--- src/rtl/lut_serial_loader_if.sv ---
// Handshake and serial-line bundle between a table source and lut_serial_loader.
interface lut_serial_loader_if #(
    parameter int OUT_WIDTH = 4
);
    logic                 start;
    logic                 abort;
    logic                 in_valid;
    logic [OUT_WIDTH-1:0] in_data;
    logic                 in_ready;
    logic                 sdo;
    logic                 cs_n_o;
    logic                 busy;
    logic                 done;
    logic [OUT_WIDTH-1:0] checksum;

    modport master (
        output start, abort, in_valid, in_data,
        input  in_ready, sdo, cs_n_o, busy, done, checksum
    );

    modport slave (
        input  start, abort, in_valid, in_data,
        output in_ready, sdo, cs_n_o, busy, done, checksum
    );
endinterface

--- src/rtl/lut_serial_loader.sv ---
// Serialises 2**IN_WIDTH table words MSB-first into a serial-load LUT shift register.
// Define LUT_LOADER_CHECKSUM_EN to build the XOR accumulator behind the checksum port.
module lut_serial_loader #(
    parameter int IN_WIDTH  = 4,
    parameter int OUT_WIDTH = 4
) (
    input logic              clk,
    input logic              rst_n,
    lut_serial_loader_if.slave bus
);
    localparam int ENTRIES = 2 ** IN_WIDTH;
    localparam int BW      = (OUT_WIDTH > 1) ? $clog2(OUT_WIDTH) : 1;

    typedef enum logic [1:0] {S_IDLE, S_WAIT, S_SHIFT, S_DONE} state_t;

    state_t               r_state;
    state_t               w_next;
    logic [OUT_WIDTH-1:0] r_shreg;
    logic [BW-1:0]        r_bit_cnt;
    logic [IN_WIDTH-1:0]  r_word_cnt;
    logic                 r_sdo;
    logic                 r_cs_n;
    logic                 w_in_ready;
    logic                 w_busy;
    logic                 w_done;
    logic                 w_accept;
    logic                 w_last_bit;
    logic                 w_last_word;

    assign w_accept    = (r_state == S_WAIT) && bus.in_valid;
    assign w_last_bit  = (r_bit_cnt == BW'(OUT_WIDTH - 1));
    assign w_last_word = (r_word_cnt == IN_WIDTH'(ENTRIES - 1));

    always_ff @(posedge clk or negedge rst_n) begin
        if (!rst_n) r_state <= S_IDLE;
        else        r_state <= w_next;
    end

    always_comb begin
        w_next = r_state;
        if (bus.abort) begin
            w_next = S_IDLE;
        end else begin
            case (r_state)
                S_IDLE:  if (bus.start) w_next = S_WAIT;
                S_WAIT:  if (w_accept)  w_next = S_SHIFT;
                S_SHIFT: if (w_last_bit) w_next = w_last_word ? S_DONE : S_WAIT;
                S_DONE:  w_next = S_IDLE;
                default: w_next = S_IDLE;
            endcase
        end
    end

    always_comb begin
        w_in_ready = (r_state == S_WAIT);
        w_busy     = (r_state != S_IDLE);
        w_done     = (r_state == S_DONE);
    end

    // The serial line leads the LUT by one edge: bit k is driven on edge Ek and sampled on Ek+1.
    always_ff @(posedge clk or negedge rst_n) begin
        if (!rst_n) begin
            r_shreg    <= '0;
            r_bit_cnt  <= '0;
            r_word_cnt <= '0;
            r_sdo      <= 1'b0;
            r_cs_n     <= 1'b1;
        end else if (bus.abort) begin
            r_sdo  <= 1'b0;
            r_cs_n <= 1'b1;
        end else begin
            case (r_state)
                S_IDLE: if (bus.start) r_word_cnt <= '0;
                S_WAIT: begin
                    if (w_accept) begin
                        r_sdo     <= bus.in_data[OUT_WIDTH-1];
                        r_shreg   <= bus.in_data << 1;
                        r_bit_cnt <= '0;
                        r_cs_n    <= 1'b0;
                    end
                end
                S_SHIFT: begin
                    r_sdo     <= r_shreg[OUT_WIDTH-1];
                    r_shreg   <= r_shreg << 1;
                    r_bit_cnt <= r_bit_cnt + 1'b1;
                    if (w_last_bit) begin
                        r_cs_n <= 1'b1;
                        // Hold at the last index so the count never wraps inside a session.
                        if (!w_last_word) r_word_cnt <= r_word_cnt + 1'b1;
                    end
                end
                default: ;
            endcase
        end
    end

`ifdef LUT_LOADER_CHECKSUM_EN
    logic [OUT_WIDTH-1:0] r_checksum;

    always_ff @(posedge clk or negedge rst_n) begin
        if (!rst_n)                                  r_checksum <= '0;
        else if (bus.abort)                          r_checksum <= r_checksum;
        else if ((r_state == S_IDLE) && bus.start)   r_checksum <= '0;
        else if (w_accept)                           r_checksum <= r_checksum ^ bus.in_data;
    end

    assign bus.checksum = r_checksum;
`else
    assign bus.checksum = '0;
`endif

    assign bus.in_ready = w_in_ready;
    assign bus.busy     = w_busy;
    assign bus.done     = w_done;
    assign bus.sdo      = r_sdo;
    assign bus.cs_n_o   = r_cs_n;
endmodule

--- src/flat_wrapper.sv ---
// flat-port wrapper written by rule: the top's interface ports become plain ports
module lut_serial_loader_flat 
#(
    parameter int IN_WIDTH  = 4,
    parameter int OUT_WIDTH = 4
)
  (clk, rst_n, bus_start, bus_abort, bus_in_valid, bus_in_data, bus_in_ready, bus_sdo, bus_cs_n_o, bus_busy, bus_done, bus_checksum);
  lut_serial_loader_if #(.OUT_WIDTH(OUT_WIDTH)) bus_i ();
  input logic clk;
  input logic rst_n;
  input wire logic [$bits(bus_i.start)-1:0] bus_start;
  input wire logic [$bits(bus_i.abort)-1:0] bus_abort;
  input wire logic [$bits(bus_i.in_valid)-1:0] bus_in_valid;
  input wire logic [$bits(bus_i.in_data)-1:0] bus_in_data;
  output wire logic [$bits(bus_i.in_ready)-1:0] bus_in_ready;
  output wire logic [$bits(bus_i.sdo)-1:0] bus_sdo;
  output wire logic [$bits(bus_i.cs_n_o)-1:0] bus_cs_n_o;
  output wire logic [$bits(bus_i.busy)-1:0] bus_busy;
  output wire logic [$bits(bus_i.done)-1:0] bus_done;
  output wire logic [$bits(bus_i.checksum)-1:0] bus_checksum;
  assign bus_i.start = bus_start;
  assign bus_i.abort = bus_abort;
  assign bus_i.in_valid = bus_in_valid;
  assign bus_i.in_data = bus_in_data;
  assign bus_in_ready = bus_i.in_ready;
  assign bus_sdo = bus_i.sdo;
  assign bus_cs_n_o = bus_i.cs_n_o;
  assign bus_busy = bus_i.busy;
  assign bus_done = bus_i.done;
  assign bus_checksum = bus_i.checksum;
  lut_serial_loader #(.IN_WIDTH(IN_WIDTH), .OUT_WIDTH(OUT_WIDTH)) u_core (.clk(clk), .rst_n(rst_n), .bus(bus_i));
endmodule
--- config.mk ---
export PLATFORM = ihp-sg13g2
export DESIGN_NAME = lut_serial_loader_flat
export DESIGN_NICKNAME = d
export VERILOG_FILES = /design/src/rtl/lut_serial_loader_if.sv /design/src/rtl/lut_serial_loader.sv /design/src/flat_wrapper.sv
export SDC_FILE = /design/constraint.sdc
export NUM_CORES = 1
export LEC_CHECK = 0
export ABC_CLOCK_PERIOD_IN_PS = 1000
export BUFFER_PORTS_ARGS = -buffer_cell sg13g2_buf_1
export CORE_AREA = 22 22 85 88
export CTS_BUF_LIST = sg13g2_buf_4 sg13g2_buf_8
export DETAILED_ROUTE_END_ITERATION = 12
export DIE_AREA = 0 0 107 110
export SETUP_SLACK_MARGIN = 0.4
export SKIP_CTS_REPAIR_TIMING = 1
export SYNTH_ARGS = -nofsm -noshare
export SYNTH_HDL_FRONTEND = slang
export SYNTH_SLANG_ARGS = --single-unit
--- constraint.sdc ---
create_clock -name clk -period 1 [get_ports clk]
set_input_delay 0.15 -clock clk [delete_from_list [all_inputs] [get_ports clk]]
set_output_delay 0.15 -clock clk [all_outputs]
set_load 0.05 [all_outputs]
; ---- Word-level counts from Yosys, hierarchy flattened
; Cells that the tools add are included.
[word_totals]
register_bits = 14
latch_bits = 0
mem_bits_rw = 0
rom_bits = 0
inputBits = 9
output_inout_bits = 9
word_cells = 53
n_memories = 0
[classes]
add_sub_neg = 2
n_mul = 0
div = 0
magnitude_cmp = 0
n_eq_ne = 12
shift = 0
muxes = 21
n_bitwise = 1
reduce_logical = 11
[ops]
columns = operator, n
row1 = 2-to-1 mux 4 bit, 4
row2 = case mux 4 bit (2 select lines), 2
row3 = 2-to-1 mux 2 bit, 6
row4 = AND reduction 3 bit, 3
row5 = case mux 2 bit (4 select lines), 1
row6 = "== test 2 bit, second input constant", 3
row7 = "inequality test 3 x 2 -> 1 bit, second input constant", 2
row8 = nonzero test 2 bit, 3
row9 = 2-to-1 mux 1 bit, 5
row10 = AND reduction 5 bit, 1
row11 = "adder 4 x 1 -> 4 bit, second input constant", 1
row12 = "== test 4 bit, second input constant", 1
row13 = "inequality test 2 x 1 -> 1 bit, second input constant", 2
row14 = "inequality test 2 bit, second input constant", 2
row15 = case mux 1 bit (2 select lines), 2
row16 = case mux 2 bit (2 select lines), 1
row17 = "inequality test 3 bit, second input constant", 1
row18 = nonzero test 3 bit, 1
row19 = "adder 2 x 1 -> 2 bit, second input constant", 1
row20 = "== test 2 x 1 -> 1 bit, second input constant", 1
row21 = logical NOT 2 bit, 1
row22 = AND reduction 2 bit, 1
row23 = logical AND 1 bit, 1
row24 = inverter 1 bit, 1

; ---- Logic depth before layout (Yosys ltp)
; Gate-level depths: netlist (run 1).
[depth]
depth_word = 5
depth_mapped = 5

; ---- Least setup slack after synthesis (run 1)
; OpenSTA, ideal clock, no wires.
[synth_timing]
kind = reg-to-reg
startpoint = reg u_core.r_state[0]
endpoint = reg u_core.r_word_cnt[0]
setup_time_ns = 0.123
arrival_time_ns = 0.686
required_ns = 0.877
path_slack_ns = 0.190
path_stages_with_launch = 5
n_path_buf = 1
synth_period_minus_slack_ns = 0.810
cell_sequence = dfrbpq_1 > buf_8 > or2_1 > a21oi_2 > mux2_2
[synth_between]
elab_chain_len = 3
word_cells_on_any_way = 8
classes_between = eq/ne (4) / mux (1) / reduce/logical (3)
[synth_rtl]
columns = item, line_no
row1 = "start, declared", lut_serial_loader.sv:16  ; state_t r_state;
row2 = "start signal, assigned", lut_serial_loader.sv:36  ; else r_state <= w_next;
row3 = == test 2 bit / logical NOT 2 bit (equally long branches), lut_serial_loader.sv:72  ; case (r_state)
row4 = "inequality test 2 x 1 -> 1 bit (no source line), or another cell as far along", --
row5 = AND reduction 5 bit (no source line), --
row6 = "end signal, assigned", lut_serial_loader.sv:89  ; if (!w_last_word) r_word_cnt <= r_word_cnt + 1'b1;
row7 = "end, declared", lut_serial_loader.sv:20  ; logic [IN_WIDTH-1:0] r_word_cnt;
; Several ways; a longest one is shown, not always the timed one.
; A chain may end at the register's enable or synchronous reset.

; ---- Worst setup path in the final report (run 1)
[layout_timing]
startpoint = reg u_core.r_state[1]
endpoint = reg u_core.r_word_cnt[0]
; The elaborated chain is that of the path after synthesis.

==> reports/metrics.json, run 1 <==
{
  "power.switching_mw": 0.272,
  "detailedRoute.firstPassIterationCount": 4,
  "cp_data_arrival_time_ns": 0.96,
  "global_route.overflow_total": 0,
  "io_buffers": 13,
  "cellPowerDensity_nw_per_um2": 762,
  "yosys-top-cells-area": "sg13g2_dfrbpq_1 49%, sg13g2_o21ai_1 5.6%, sg13g2_a22oi_1 4.2%",
  "layout.nets": 127,
  "vias": 689,
  "numCtsBuffers": 3,
  "dp_hpwl_mm": 1.93,
  "final_antenna_net_count": 0,
  "final_layout_size_suffix_gt1_share_pct": 29.9,
  "initialDrtViolationCount": 64,
  "max_freq_ghz": 1.12,
  "part_of_the_power_in_the_clock_network_pct": 17.9,
  "area_growth_from_synthesis_to_final_layout_pct": 30.8,
  "sequential_cell_area_fraction_in_the_yosys_report_pct": 49.1,
  "htree_num_levels": 1,
  "finalWeightedCongestion": 0.471,
  "period_needed_ns": 0.893,
  "holdCritPathClass": "in -> reg",
  "worstPathMaxFanout": 6,
  "timing_max_transition_violations_final": 0,
  "synthDistinctLibCells": 24,
  "reg2reg_depth": 5,
  "tritoncts": "done",
  "hold_path_depth": 3,
  "grtUsageTotal_pct": 3.08,
  "path_class": "reg -> reg",
  "fanout_violations": 0,
  "grt_pass1_vias": 610,
  "setup_viol": 0,
  "timing.critical_path.required_ns": 1.07,
  "placementRows": 17,
  "hold_violations": 0,
  "totalWireLength_mm": 2.68,
  "yosys.area.top_type": "sg13g2_dfrbpq_1",
  "worst-slew-pin-transition_ns": 0.172,
  "clk_pin_slew_ns": 0.05,
  "maximum_number_of_pins_on_one_net_before_global_route_repair": 9,
  "die_footprint_um2": 11800,
  "die_y_um": 110,
  "number_of_antenna_violations_at_the_first_check_in_global_routing": 0,
  "cts_buffer_depth": 2,
  "drv.max_cap_violation_count": 0,
  "dieWidth_um": 107,
  "setup.reg_to_reg.worst_slack_ns": 0.11,
  "initial_core_utilization_pct": 32.1,
  "share_comb_of_total_power_pct": 17.6,
  "worst_clock_skew_ns": 0.00196,
  "synthesis.area_per_instance_um2": 15.4,
  "vdd_ir_drop_max_uv": 6940,
  "setup_total_negative_slack_ns": 0,
  "drc_errors": 0,
  "p_sw_share_pct": 21.1,
  "finalCritPeriodShare_pct": 89.3,
  "grt_setup_unrepaired": "true",
  "num_antenna_cells": 0,
  "post_drt_wl_per_cell_um": 22.9,
  "post_synth_inst_count": 84,
  "run_status": "finished, final reports clean",
  "synth.cell_area_um2": 1300,
  "power.share.sequential_pct": 64.5,
  "wire_length_of_the_first_global_routing_pass_mm": 3.94,
  "clock_tree.root_cell": "sg13g2_buf_4",
  "static-leakage-power_nw": 156,
  "cts.sink_count": 13,
  "post-route-util_pct": 42.0,
  "synth_warnings": 1,
  "worst_setup_path_end_kind": "flip-flop",
  "detail_route.vias_per_cell": 5.89,
  "element_type_at_the_critical_path_start": "flip-flop",
  "core_area_um2": 4040,
  "hold_ws_ns": 0.168,
  "io-pin-count": 18,
  "synth-seq-cells": 13,
  "stdcell_area_um2": 1700,
  "synth.top_cell.area_share_pct": 49.1,
  "maxSlewHeadroom_pct": 93.2,
  "post_dp_cell_area_um2": 1420,
  "n_tap_cell": 0,
  "internal_power_contribution_mw": 1.02,
  "insertion_delay_ns": 0.18
}
-- synth_stat cells (all sizes together) --
cell type / n
dfrbpq: 13
nand3b: 1
tielo: 1
o21ai: 8
nand4: 2
nand3: 4
buf: 6
nand2b: 2
inv: 7
a21oi: 6
and2: 1
nor3: 1
or2: 5
nand2: 7
nor2: 6
nor2b: 5
a22oi: 5
a21o: 1
mux2: 3
-- cell type report --
class | count | area [µm²]
Tie cell | 4 | 29.0
Clock inverter | 1 | 5.44
Clock buffer | 3 | 43.5
Timing Repair Buffer | 32 | 339
Fill cell | 255 | 2340
Sequential cell | 13 | 648
Inverter | 7 | 39.9
Multi-Input combinational cell | 57 | 591
-- metal layers --
metal	part of all wire, %	track usage (%)	wire, µm
Metal2	55	8.17	1480
Metal3	41	4.46	1090
Metal4	4.2	0.123	114
Metal5	0	0	0
-- kinds of logic after synthesis --
family / after synthesis / share of synthesized area [%]
multiplexers: 3 / 4.34
AO/OA/AOI/OAI: 20 / 15.4
other: 1 / 0.560
buffers and inverters: 13 / 7.69
AND/OR/NAND/NOR: 34 / 22.9
flip-flops: 13 / 49.1
-- worst max-delay path, cell delays in order, from the launching register on --
cell             delay (ns)
sg13g2_dfrbpq_2        0.21
sg13g2_buf_1           0.09
sg13g2_nand2b_1        0.11
sg13g2_a21oi_2         0.10
sg13g2_buf_8           0.10
sg13g2_mux2_2          0.17
-- power by group through the flow --
stage | registers, mW | logic [mW] | clock network, mW
after floorplan | 0.838 | 0.131 | 0
after global placement | 0.839 | 0.167 | 0
after detailed placement | 0.842 | 0.170 | 0
after CTS | 0.830 | 0.172 | 0.236
after global routing | 0.837 | 0.248 | 0.252
final | 0.834 | 0.228 | 0.231
-- cell usage in the layout, fill, tap and decap left out, drive strengths merged --
cell / netlist / final
a22oi: 5 / 5
a21oi: 6 / 6
o21ai: 8 / 8
mux2: 3 / 3
dfrbpq: 13 / 13
tielo: 1 / 4
inv: 7 / 8
nand3: 4 / 4
nor3: 1 / 1
nand4: 2 / 2
nand3b: 1 / 1
a21o: 1 / 1
nor2b: 5 / 5
and2: 1 / 1
nor2: 6 / 6
nand2b: 2 / 2
buf: 6 / 35
or2: 5 / 5
nand2: 7 / 7
-- path summary, 6_finish.rpt --
| path | to | start |
|---|---|---|
| worst max-delay path | u_core.r_word_cnt[0] | u_core.r_state[1] |
| worst min-delay path | u_core.r_shreg[1] | bus_in_data[0] |
| worst max register to register | u_core.r_word_cnt[0] | u_core.r_state[1] |
| worst min register to register | u_core.r_shreg[2] | u_core.r_shreg[2] |
| max in group asynchronous | u_core.r_word_cnt[2] | rst_n |
| min in group asynchronous | u_core.bus.cs_n_o | rst_n |
-- stage by stage --
step / cells / power (mW) / worst slack (ns)
CTS: 105 / 1.24 / 0.00859
finish: 117 / 1.29 / 0.107
floorplan: 87 / 0.968 / 0.203
global placement: 101 / 1.01 / 0.150
detailed placement: 101 / 1.01 / 0.152
global route: 117 / 1.34 / 0.0761
-- sequential cells by signal, indices dropped and copies added, names as in the netlist --
| name | count |
|---|---|
| u_core.r_state | 2 |
| u_core.bus.sdo | 1 |
| u_core.r_shreg | 3 |
| u_core.bus.cs_n_o | 1 |
| u_core.r_bit_cnt | 2 |
| u_core.r_word_cnt | 4 |
Note: power is estimated with default switching activity, not from simulation.
==> run 2: changes to the inputs <==
Settings changed: PLACE_DENSITY set to 0.6.
==> run 2 against run 1 <==
Die area did not move. Flip-flop and latch count did not move. Clock power fell by 6%. Combinational power fell by 4%. Via count fell by 5.4%. Wire length fell by 9.5%. Design area fell by 0.96%. Count of clock-buffer cells in the layout did not move. Worst setup slack improved by 0.025 ns. Fmax rose by 2.9%. Core utilization fell by 0.40 points. Critical path depth fell by 2.
==> reports/metrics.json, run 2 (same netlist as run 1, synthesis figures left out) <==
{
  "worst-slew-pin-transition": {"value": 0.226, "unit": "ns", "change": "+0.0544 ns"},
  "critical-path-max-stage-delay": {"value": 0.23, "unit": "ns", "change": "+0.02 ns"},
  "static-leakage-power": {"value": 155, "unit": "nW", "change": "-0.91%"},
  "worstSetupStartpoint": "u_core.r_state[0]",
  "drv.max_cap_violation_count": {"value": 0, "change": "unchanged"},
  "timing.critical_path.cells": "buf_8 > nor2b_1 > buf_4",
  "insertion_delay": {"value": 0.17, "unit": "ns", "change": "about the same"},
  "run_status": "finished, final reports clean",
  "internal_power_contribution": {"value": 1.02, "unit": "mW", "change": "about the same"},
  "timing.critical_path.slowest_stage_cell": "sg13g2_dfrbpq_2",
  "worstPathMaxFanout": {"value": 6, "change": "unchanged"},
  "initial_core_utilization": {"value": 32.1, "unit": "%", "change": "unchanged"},
  "num-fill-cells": {"value": 261, "change": "+2.4%"},
  "numCtsBuffers": {"value": 3, "change": "unchanged"},
  "share_comb_of_total_power": {"value": 17.3, "unit": "%", "change": "-0.3 points"},
  "layout_top_registers": "u_core.r_word_cnt x4, u_core.r_shreg x3",
  "largest_register_ffs": {"value": 4, "change": "unchanged"},
  "timing_max_transition_violations_final": {"value": 0, "change": "unchanged"},
  "final_cell_mix": "19 x sg13g2_buf_1, 8 x sg13g2_o21ai_1, 7 x sg13g2_inv_1, 7 x sg13g2_dfrbpq_1",
  "power.switching": {"value": 0.253, "unit": "mW", "change": "-7.1%"},
  "timing.critical_path.required": {"value": 0.85, "unit": "ns", "change": "-0.22 ns"},
  "hold_violations": {"value": 0, "change": "unchanged"},
  "core_area": {"value": 4040, "unit": "µm²", "change": "unchanged"},
  "grt_pass1_vias": {"value": 606, "change": "-0.66%"},
  "cts.sink_count": {"value": 13, "change": "unchanged"},
  "detailedRoute.firstPassIterationCount": {"value": 4, "change": "unchanged"},
  "drc_errors": {"value": 0, "change": "unchanged"},
  "layout_commonest_cell": "sg13g2_buf_1",
  "grt_setup_unrepaired": "true",
  "post-route-util": {"value": 41.6, "unit": "%", "change": "-0.40 points"},
  "setup_viol": {"value": 0, "change": "unchanged"},
  "post_dp_cell_area": {"value": 1420, "unit": "µm²", "change": "+0.39%"},
  "power.share.sequential": {"value": 65.6, "unit": "%", "change": "+1.1 points"},
  "die_y": {"value": 110, "unit": "µm", "change": "unchanged"},
  "worst_clock_skew": {"value": 0.0000989, "unit": "ns", "change": "-0.00186 ns"},
  "element_type_at_the_critical_path_start": "flip-flop",
  "finalWeightedCongestion": {"value": 0.482, "change": "+2.4%"},
  "numPlacedInstances": {"value": 101, "change": "unchanged"},
  "dp_hpwl": {"value": 1.87, "unit": "mm", "change": "-3.4%"},
  "p_sw_share": {"value": 19.9, "unit": "%", "change": "-1.2 points"},
  "setup.reg_to_reg.worst_slack": {"value": 0.14, "unit": "ns", "change": "+0.03 ns"},
  "setup_total_negative_slack": {"value": 0, "unit": "ns", "change": "unchanged"},
  "htree_num_levels": {"value": 1, "change": "unchanged"},
  "hold_ws": {"value": 0.155, "unit": "ns", "change": "-0.0132 ns"},
  "final-instance-count-excl-fill": {"value": 115, "change": "-1.7%"},
  "post_drt_wl_per_cell": {"value": 21.1, "unit": "µm", "change": "-8.0%"},
  "clk_pin_slew": {"value": 0.05, "unit": "ns", "change": "about the same"},
  "registers.top_by_ff_count": "u_core.r_word_cnt",
  "finalCritPeriodShare": {"value": 86.8, "unit": "%", "change": "-2.5 points"},
  "cts_buffer_depth": {"value": 2, "change": "unchanged"},
  "totalWireLength": {"value": 2.43, "unit": "mm", "change": "-9.5%"},
  "worst_setup_path_end_kind": "output pin",
  "stdcell_area": {"value": 1680, "unit": "µm²", "change": "-0.96%"},
  "period_needed": {"value": 0.868, "unit": "ns", "change": "-0.0254 ns"},
  "holdCritPathClass": "in -> reg",
  "vdd_ir_drop_max": {"value": 3410, "unit": "µV", "change": "-51%"},
  "layout.nets": {"value": 125, "change": "-1.6%"},
  "part_of_the_power_in_the_clock_network": {"value": 17.1, "unit": "%", "change": "-0.8 points"},
  "cp_data_arrival_time": {"value": 0.72, "unit": "ns", "change": "-0.24 ns"},
  "die_footprint": {"value": 11800, "unit": "µm²", "change": "unchanged"},
  "cellPowerDensity": {"value": 757, "unit": "nW/µm²", "change": "-0.62%"},
  "maxSlewHeadroom": {"value": 91.0, "unit": "%", "change": "-2.2 points"},
  "io_buffers": {"value": 13, "change": "unchanged"},
  "crit_path_end": "bus_in_ready",
  "detail_route.vias_per_cell": {"value": 5.67, "change": "-3.7%"},
  "critical_path.reg2reg.endpoint": "u_core.bus.sdo",
  "fanout_violations": {"value": 0, "change": "unchanged"},
  "reg2reg_from": "u_core.r_state[0]",
  "maximum_number_of_pins_on_one_net_before_global_route_repair": {"value": 9, "change": "unchanged"},
  "initialDrtViolationCount": {"value": 36, "change": "-44%"},
  "num_antenna_cells": {"value": 0, "change": "unchanged"},
  "placementRows": {"value": 17, "change": "unchanged"},
  "clock_tree.root_cell": "sg13g2_buf_4",
  "number_of_antenna_violations_at_the_first_check_in_global_routing": {"value": 0, "change": "unchanged"},
  "io-pin-count": {"value": 18, "change": "unchanged"},
  "grtUsageTotal": {"value": 2.80, "unit": "%", "change": "-0.28 points"},
  "n_tap_cell": {"value": 0, "change": "unchanged"},
  "wire_length_of_the_first_global_routing_pass": {"value": 3.61, "unit": "mm", "change": "-8.4%"},
  "vias": {"value": 652, "change": "-5.4%"},
  "area_growth_from_synthesis_to_final_layout_pct": 29.5,
  "max_freq": {"value": 1.15, "unit": "GHz", "change": "+2.9%"},
  "final_layout_size_suffix_gt1_share": {"value": 27.8, "unit": "%", "change": "-2.1 points"},
  "global_route.overflow_total": {"value": 0, "change": "unchanged"},
  "tritoncts": "done",
  "final_antenna_net_count": {"value": 0, "change": "unchanged"},
  "dieWidth": {"value": 107, "unit": "µm", "change": "unchanged"},
  "path_class": "reg -> out",
  "reg2reg_depth": {"value": 5, "change": "unchanged"}
}
==> run 2: cell types whose count changed in the layout (fill, tap and decap cells not counted), moves of 2 or more <==
cell	before	now
sg13g2_buf_2	5	3
sg13g2_buf_1	21	19
sg13g2_nor2_1	4	6
sg13g2_nor2_2	2	0
sg13g2_a21oi_2	5	3
sg13g2_a21oi_1	1	3
sg13g2_buf_4	3	5
==> run 2: area by class of cell <==
type                       count  area [µm²]  area share [%]
clock inverter                 1        5.44           0.324
timing repair buffer          30         336            20.0
sequential                    13         648            38.6
clock buffer                   3        43.5            2.59
multi-input combinational     57         579            34.4
inverter                       7        39.9            2.38
tie                            4        29.0            1.73
==> run 2: worst max-delay path, delay by kind of cell, from the launching register on <==
family,cells,cell delay (ns)
flip-flops,1,0.23
buffers and inverters,2,0.22
AND/OR/NAND/NOR,1,0.10
==> run 2: per-stage QoR <==
step / setup slack, ns / power, mW
final: 0.132 / 1.27
after global routing: 0.0683 / 1.32
after CTS: 0.0106 / 1.23
after detailed placement: 0.114 / 1.01
after global placement: 0.128 / 1.01
after floorplan: 0.203 / 0.968
==> run 2: routing by layer <==
layer	wire length, µm	GRT usage, %	vias up	part of all wire [%]
Metal2	1330	7.07	277	55
Metal4	96	0	0	4.0
Metal5	0	0	-	0
Metal3	1000	4.43	25	41
Metal1	-	-	350	-
==> run 2: how the worst min path moves through the flow <==
stage / start / endpoint / slack, ns / cells past startpoint
global route: bus_in_data[0] / u_core.r_shreg[1] / 0.17 / 3
detailed placement: u_core.r_shreg[1] / u_core.r_shreg[1] / 0.29 / 2
global placement: u_core.r_shreg[1] / u_core.r_shreg[1] / 0.29 / 2
floorplan: bus_abort / u_core.r_state[0] / 0.20 / 1
CTS: bus_in_data[0] / u_core.r_shreg[1] / 0.16 / 3
finish: bus_in_data[0] / u_core.r_shreg[1] / 0.15 / 3
==> run 2: power groups by stage <==
stage / Clock (mW) / Sequential (mW) / Combinational (mW)
5_1_grt: 0.241 / 0.838 / 0.241
3_3_place_gp: 0 / 0.838 / 0.169
4_1_cts: 0.225 / 0.830 / 0.173
6_report: 0.218 / 0.834 / 0.220
2_1_floorplan: 0 / 0.838 / 0.131
3_5_place_dp: 0 / 0.842 / 0.169
==> run 3: changes to the inputs <==
Settings changed: GPL_TIMING_DRIVEN set to 0.
==> run 3 against run 2 <==
Cell count rose by 4.3%. Register-to-register slack lost 0.06 ns. Combinational power is 11% higher. Core utilization grew 1.8 points. Sequential share of layout area down 1.6 points. Worst hold slack better by 0.0035 ns. Largest power group unchanged. Via count is 6.4% higher. Clock power barely moved. Highest routed layer unchanged. Non-clock buffer count grew 5. Total power grew 2.0%.
==> reports/metrics.json, run 3 (same netlist as run 1, synthesis figures left out) <==
{
  "grt_setup_unrepaired": "true",
  "numCtsBuffers": {"value": 3, "change": "unchanged"},
  "layout_top_registers": "u_core.r_word_cnt x4, u_core.r_shreg x3",
  "registers.top_by_ff_count": "u_core.r_word_cnt",
  "dieWidth": {"value": 107, "unit": "µm", "change": "unchanged"},
  "clock_tree.root_cell": "sg13g2_buf_4",
  "element_type_at_the_critical_path_start": "flip-flop",
  "initial_core_utilization": {"value": 32.1, "unit": "%", "change": "unchanged"},
  "internal_power_contribution": {"value": 1.03, "unit": "mW", "change": "+1.4%"},
  "worst_setup_path_end_kind": "flip-flop",
  "n_tap_cell": {"value": 0, "change": "unchanged"},
  "setup_total_negative_slack": {"value": 0, "unit": "ns", "change": "unchanged"},
  "tritoncts": "done",
  "cts.sink_count": {"value": 13, "change": "unchanged"},
  "final_antenna_net_count": {"value": 0, "change": "unchanged"},
  "vdd_ir_drop_max": {"value": 3530, "unit": "µV", "change": "+3.5%"},
  "vias": {"value": 694, "change": "+6.4%"},
  "run_status": "finished, final reports clean",
  "final_layout_size_suffix_gt1_share": {"value": 25.8, "unit": "%", "change": "-2.0 points"},
  "stdcell_area": {"value": 1750, "unit": "µm²", "change": "+4.3%"},
  "maxSlewHeadroom": {"value": 90.7, "unit": "%", "change": "-0.27 points"},
  "path_class": "reg -> reg",
  "hold_ws": {"value": 0.158, "unit": "ns", "change": "+0.00351 ns"},
  "timing.critical_path.required": {"value": 1.06, "unit": "ns", "change": "+0.21 ns"},
  "dpl_worst_slack": {"value": -0.00741, "unit": "ns", "change": "-0.121 ns"},
  "core_area": {"value": 4040, "unit": "µm²", "change": "unchanged"},
  "htree_num_levels": {"value": 1, "change": "unchanged"},
  "power.total": {"value": 1.30, "unit": "mW", "change": "+2.0%"},
  "worst_clock_skew": {"value": 0.00202, "unit": "ns", "change": "+0.00192 ns"},
  "wl_metal3": {"value": 1.12, "unit": "mm", "change": "+12%"},
  "holdCritPathClass": "in -> reg",
  "cts_buffer_depth": {"value": 2, "change": "unchanged"},
  "part_of_the_power_in_the_clock_network": {"value": 17.0, "unit": "%", "change": "about the same"},
  "reg2reg_depth": {"value": 5, "change": "unchanged"},
  "power.share.sequential": {"value": 64.2, "unit": "%", "change": "-1.4 points"},
  "crit_path_end": "u_core.r_word_cnt[0]",
  "die_y": {"value": 110, "unit": "µm", "change": "unchanged"},
  "number_of_antenna_violations_at_the_first_check_in_global_routing": {"value": 0, "change": "unchanged"},
  "clk_pin_slew": {"value": 0.05, "unit": "ns", "change": "about the same"},
  "static-leakage-power": {"value": 153, "unit": "nW", "change": "-1.5%"},
  "post_dp_cell_area": {"value": 1450, "unit": "µm²", "change": "+2.3%"},
  "totalWireLength": {"value": 2.62, "unit": "mm", "change": "+8.0%"},
  "power.switching": {"value": 0.263, "unit": "mW", "change": "+4.2%"},
  "dp_hpwl": {"value": 1.95, "unit": "mm", "change": "+4.3%"},
  "reg2reg_from": "u_core.r_state[0]",
  "finalCritPeriodShare": {"value": 91.5, "unit": "%", "change": "+4.8 points"},
  "setup_viol": {"value": 0, "change": "unchanged"},
  "post_drt_wl_per_cell": {"value": 21.9, "unit": "µm", "change": "+3.5%"},
  "cellPowerDensity": {"value": 740, "unit": "nW/µm²", "change": "-2.2%"},
  "layout.nets": {"value": 130, "change": "+4.0%"},
  "final.setup.worst_slack": {"value": 0.0845, "unit": "ns", "change": "-0.0477 ns"},
  "layout_commonest_cell": "sg13g2_buf_1",
  "detailedRoute.firstPassIterationCount": {"value": 4, "change": "unchanged"},
  "insertion_delay": {"value": 0.17, "unit": "ns", "change": "about the same"},
  "grtUsageTotal": {"value": 2.93, "unit": "%", "change": "+0.13 points"},
  "worst-slew-pin-transition": {"value": 0.233, "unit": "ns", "change": "+0.00674 ns"},
  "p_sw_share": {"value": 20.3, "unit": "%", "change": "+0.43 points"},
  "maximum_number_of_pins_on_one_net_before_global_route_repair": {"value": 9, "change": "unchanged"},
  "period_needed": {"value": 0.915, "unit": "ns", "change": "+0.0477 ns"},
  "share_comb_of_total_power": {"value": 18.8, "unit": "%", "change": "+1.5 points"},
  "placementRows": {"value": 17, "change": "unchanged"},
  "numPlacedInstances": {"value": 104, "change": "+3.0%"},
  "worstPathMaxFanout": {"value": 8, "change": "+2"},
  "worstSetupStartpoint": "u_core.r_state[0]",
  "max_freq": {"value": 1.09, "unit": "GHz", "change": "-5.2%"},
  "largest_register_ffs": {"value": 4, "change": "unchanged"},
  "io-pin-count": {"value": 18, "change": "unchanged"},
  "area_growth_from_synthesis_to_final_layout_pct": 35.1,
  "num_antenna_cells": {"value": 0, "change": "unchanged"},
  "grt_pass1_vias": {"value": 605, "change": "-0.17%"},
  "metal2_length": {"value": 1.42, "unit": "mm", "change": "+6.7%"},
  "io_buffers": {"value": 13, "change": "unchanged"},
  "setup.reg_to_reg.worst_slack": {"value": 0.08, "unit": "ns", "change": "-0.06 ns"},
  "post-route-util": {"value": 43.4, "unit": "%", "change": "+1.8 points"},
  "wire_length_of_the_first_global_routing_pass": {"value": 3.78, "unit": "mm", "change": "+4.8%"},
  "fanout_violations": {"value": 0, "change": "unchanged"},
  "drv.max_cap_violation_count": {"value": 0, "change": "unchanged"},
  "initialDrtViolationCount": {"value": 36, "change": "unchanged"},
  "finalWeightedCongestion": {"value": 0.482, "change": "about the same"},
  "global_route.overflow_total": {"value": 0, "change": "unchanged"},
  "drc_errors": {"value": 0, "change": "unchanged"},
  "routed-wl-metal4": {"value": 81, "unit": "µm", "change": "-16%"},
  "final-instance-count-excl-fill": {"value": 120, "change": "+4.3%"},
  "detail_route.vias_per_cell": {"value": 5.78, "change": "+2.0%"},
  "critical_path.reg2reg.endpoint": "u_core.r_word_cnt[0]",
  "timing.hold.worst.start": "bus_in_data[0]",
  "hold_violations": {"value": 0, "change": "unchanged"},
  "cp_data_arrival_time": {"value": 0.97, "unit": "ns", "change": "+0.25 ns"},
  "timing_max_transition_violations_final": {"value": 0, "change": "unchanged"},
  "die_footprint": {"value": 11800, "unit": "µm²", "change": "unchanged"},
  "final_cell_mix": "26 x sg13g2_buf_1, 8 x sg13g2_o21ai_1, 7 x sg13g2_inv_1, 7 x sg13g2_dfrbpq_1"
}
## run 3: power by group through the flow
stage / logic [mW] / registers (mW) / clock network (mW)
2_1_floorplan: 0.131 / 0.838 / 0
3_3_place_gp: 0.172 / 0.837 / 0
5_1_grt: 0.264 / 0.835 / 0.241
4_1_cts: 0.184 / 0.827 / 0.226
3_5_place_dp: 0.182 / 0.839 / 0
6_report: 0.244 / 0.832 / 0.221
## run 3: routing by layer
metal   part of all wire (%)  vias to the layer above  global-route usage (%)
Metal1                     -                      362                       -
Metal2                    54                      309                    7.39
Metal3                    43                       23                    4.62
Metal4                   3.1                        0                       0
Metal5                     0                        -                       0
## run 3: worst min-delay path by stage
| stage | end | cells past startpoint |
|---|---|---|
| 2_1_floorplan | u_core.r_state[0] | 1 |
| 3_3_place_gp | u_core.r_shreg[1] | 2 |
| 3_5_place_dp | u_core.bus.cs_n_o | 2 |
| 4_1_cts | u_core.r_shreg[1] | 3 |
| 5_1_grt | u_core.r_shreg[1] | 3 |
| 6_report | u_core.r_shreg[1] | 3 |
## run 3: cell type report
class	instances	area [µm²]
clock inverter	1	5.44
inverter	7	39.9
tie	4	29.0
multi-input combinational	57	582
buffer	6	67.1
timing repair buffer	29	337
clock buffer	3	43.5
fill	257	2290
sequential	13	648
## run 3: critical path: stages, from the launching register on
cell and delay (ns):
sg13g2_dfrbpq_2 0.20, sg13g2_buf_8 0.08, sg13g2_buf_16 0.07, sg13g2_or2_1 0.13
sg13g2_a21oi_2 0.12, sg13g2_mux2_2 0.20
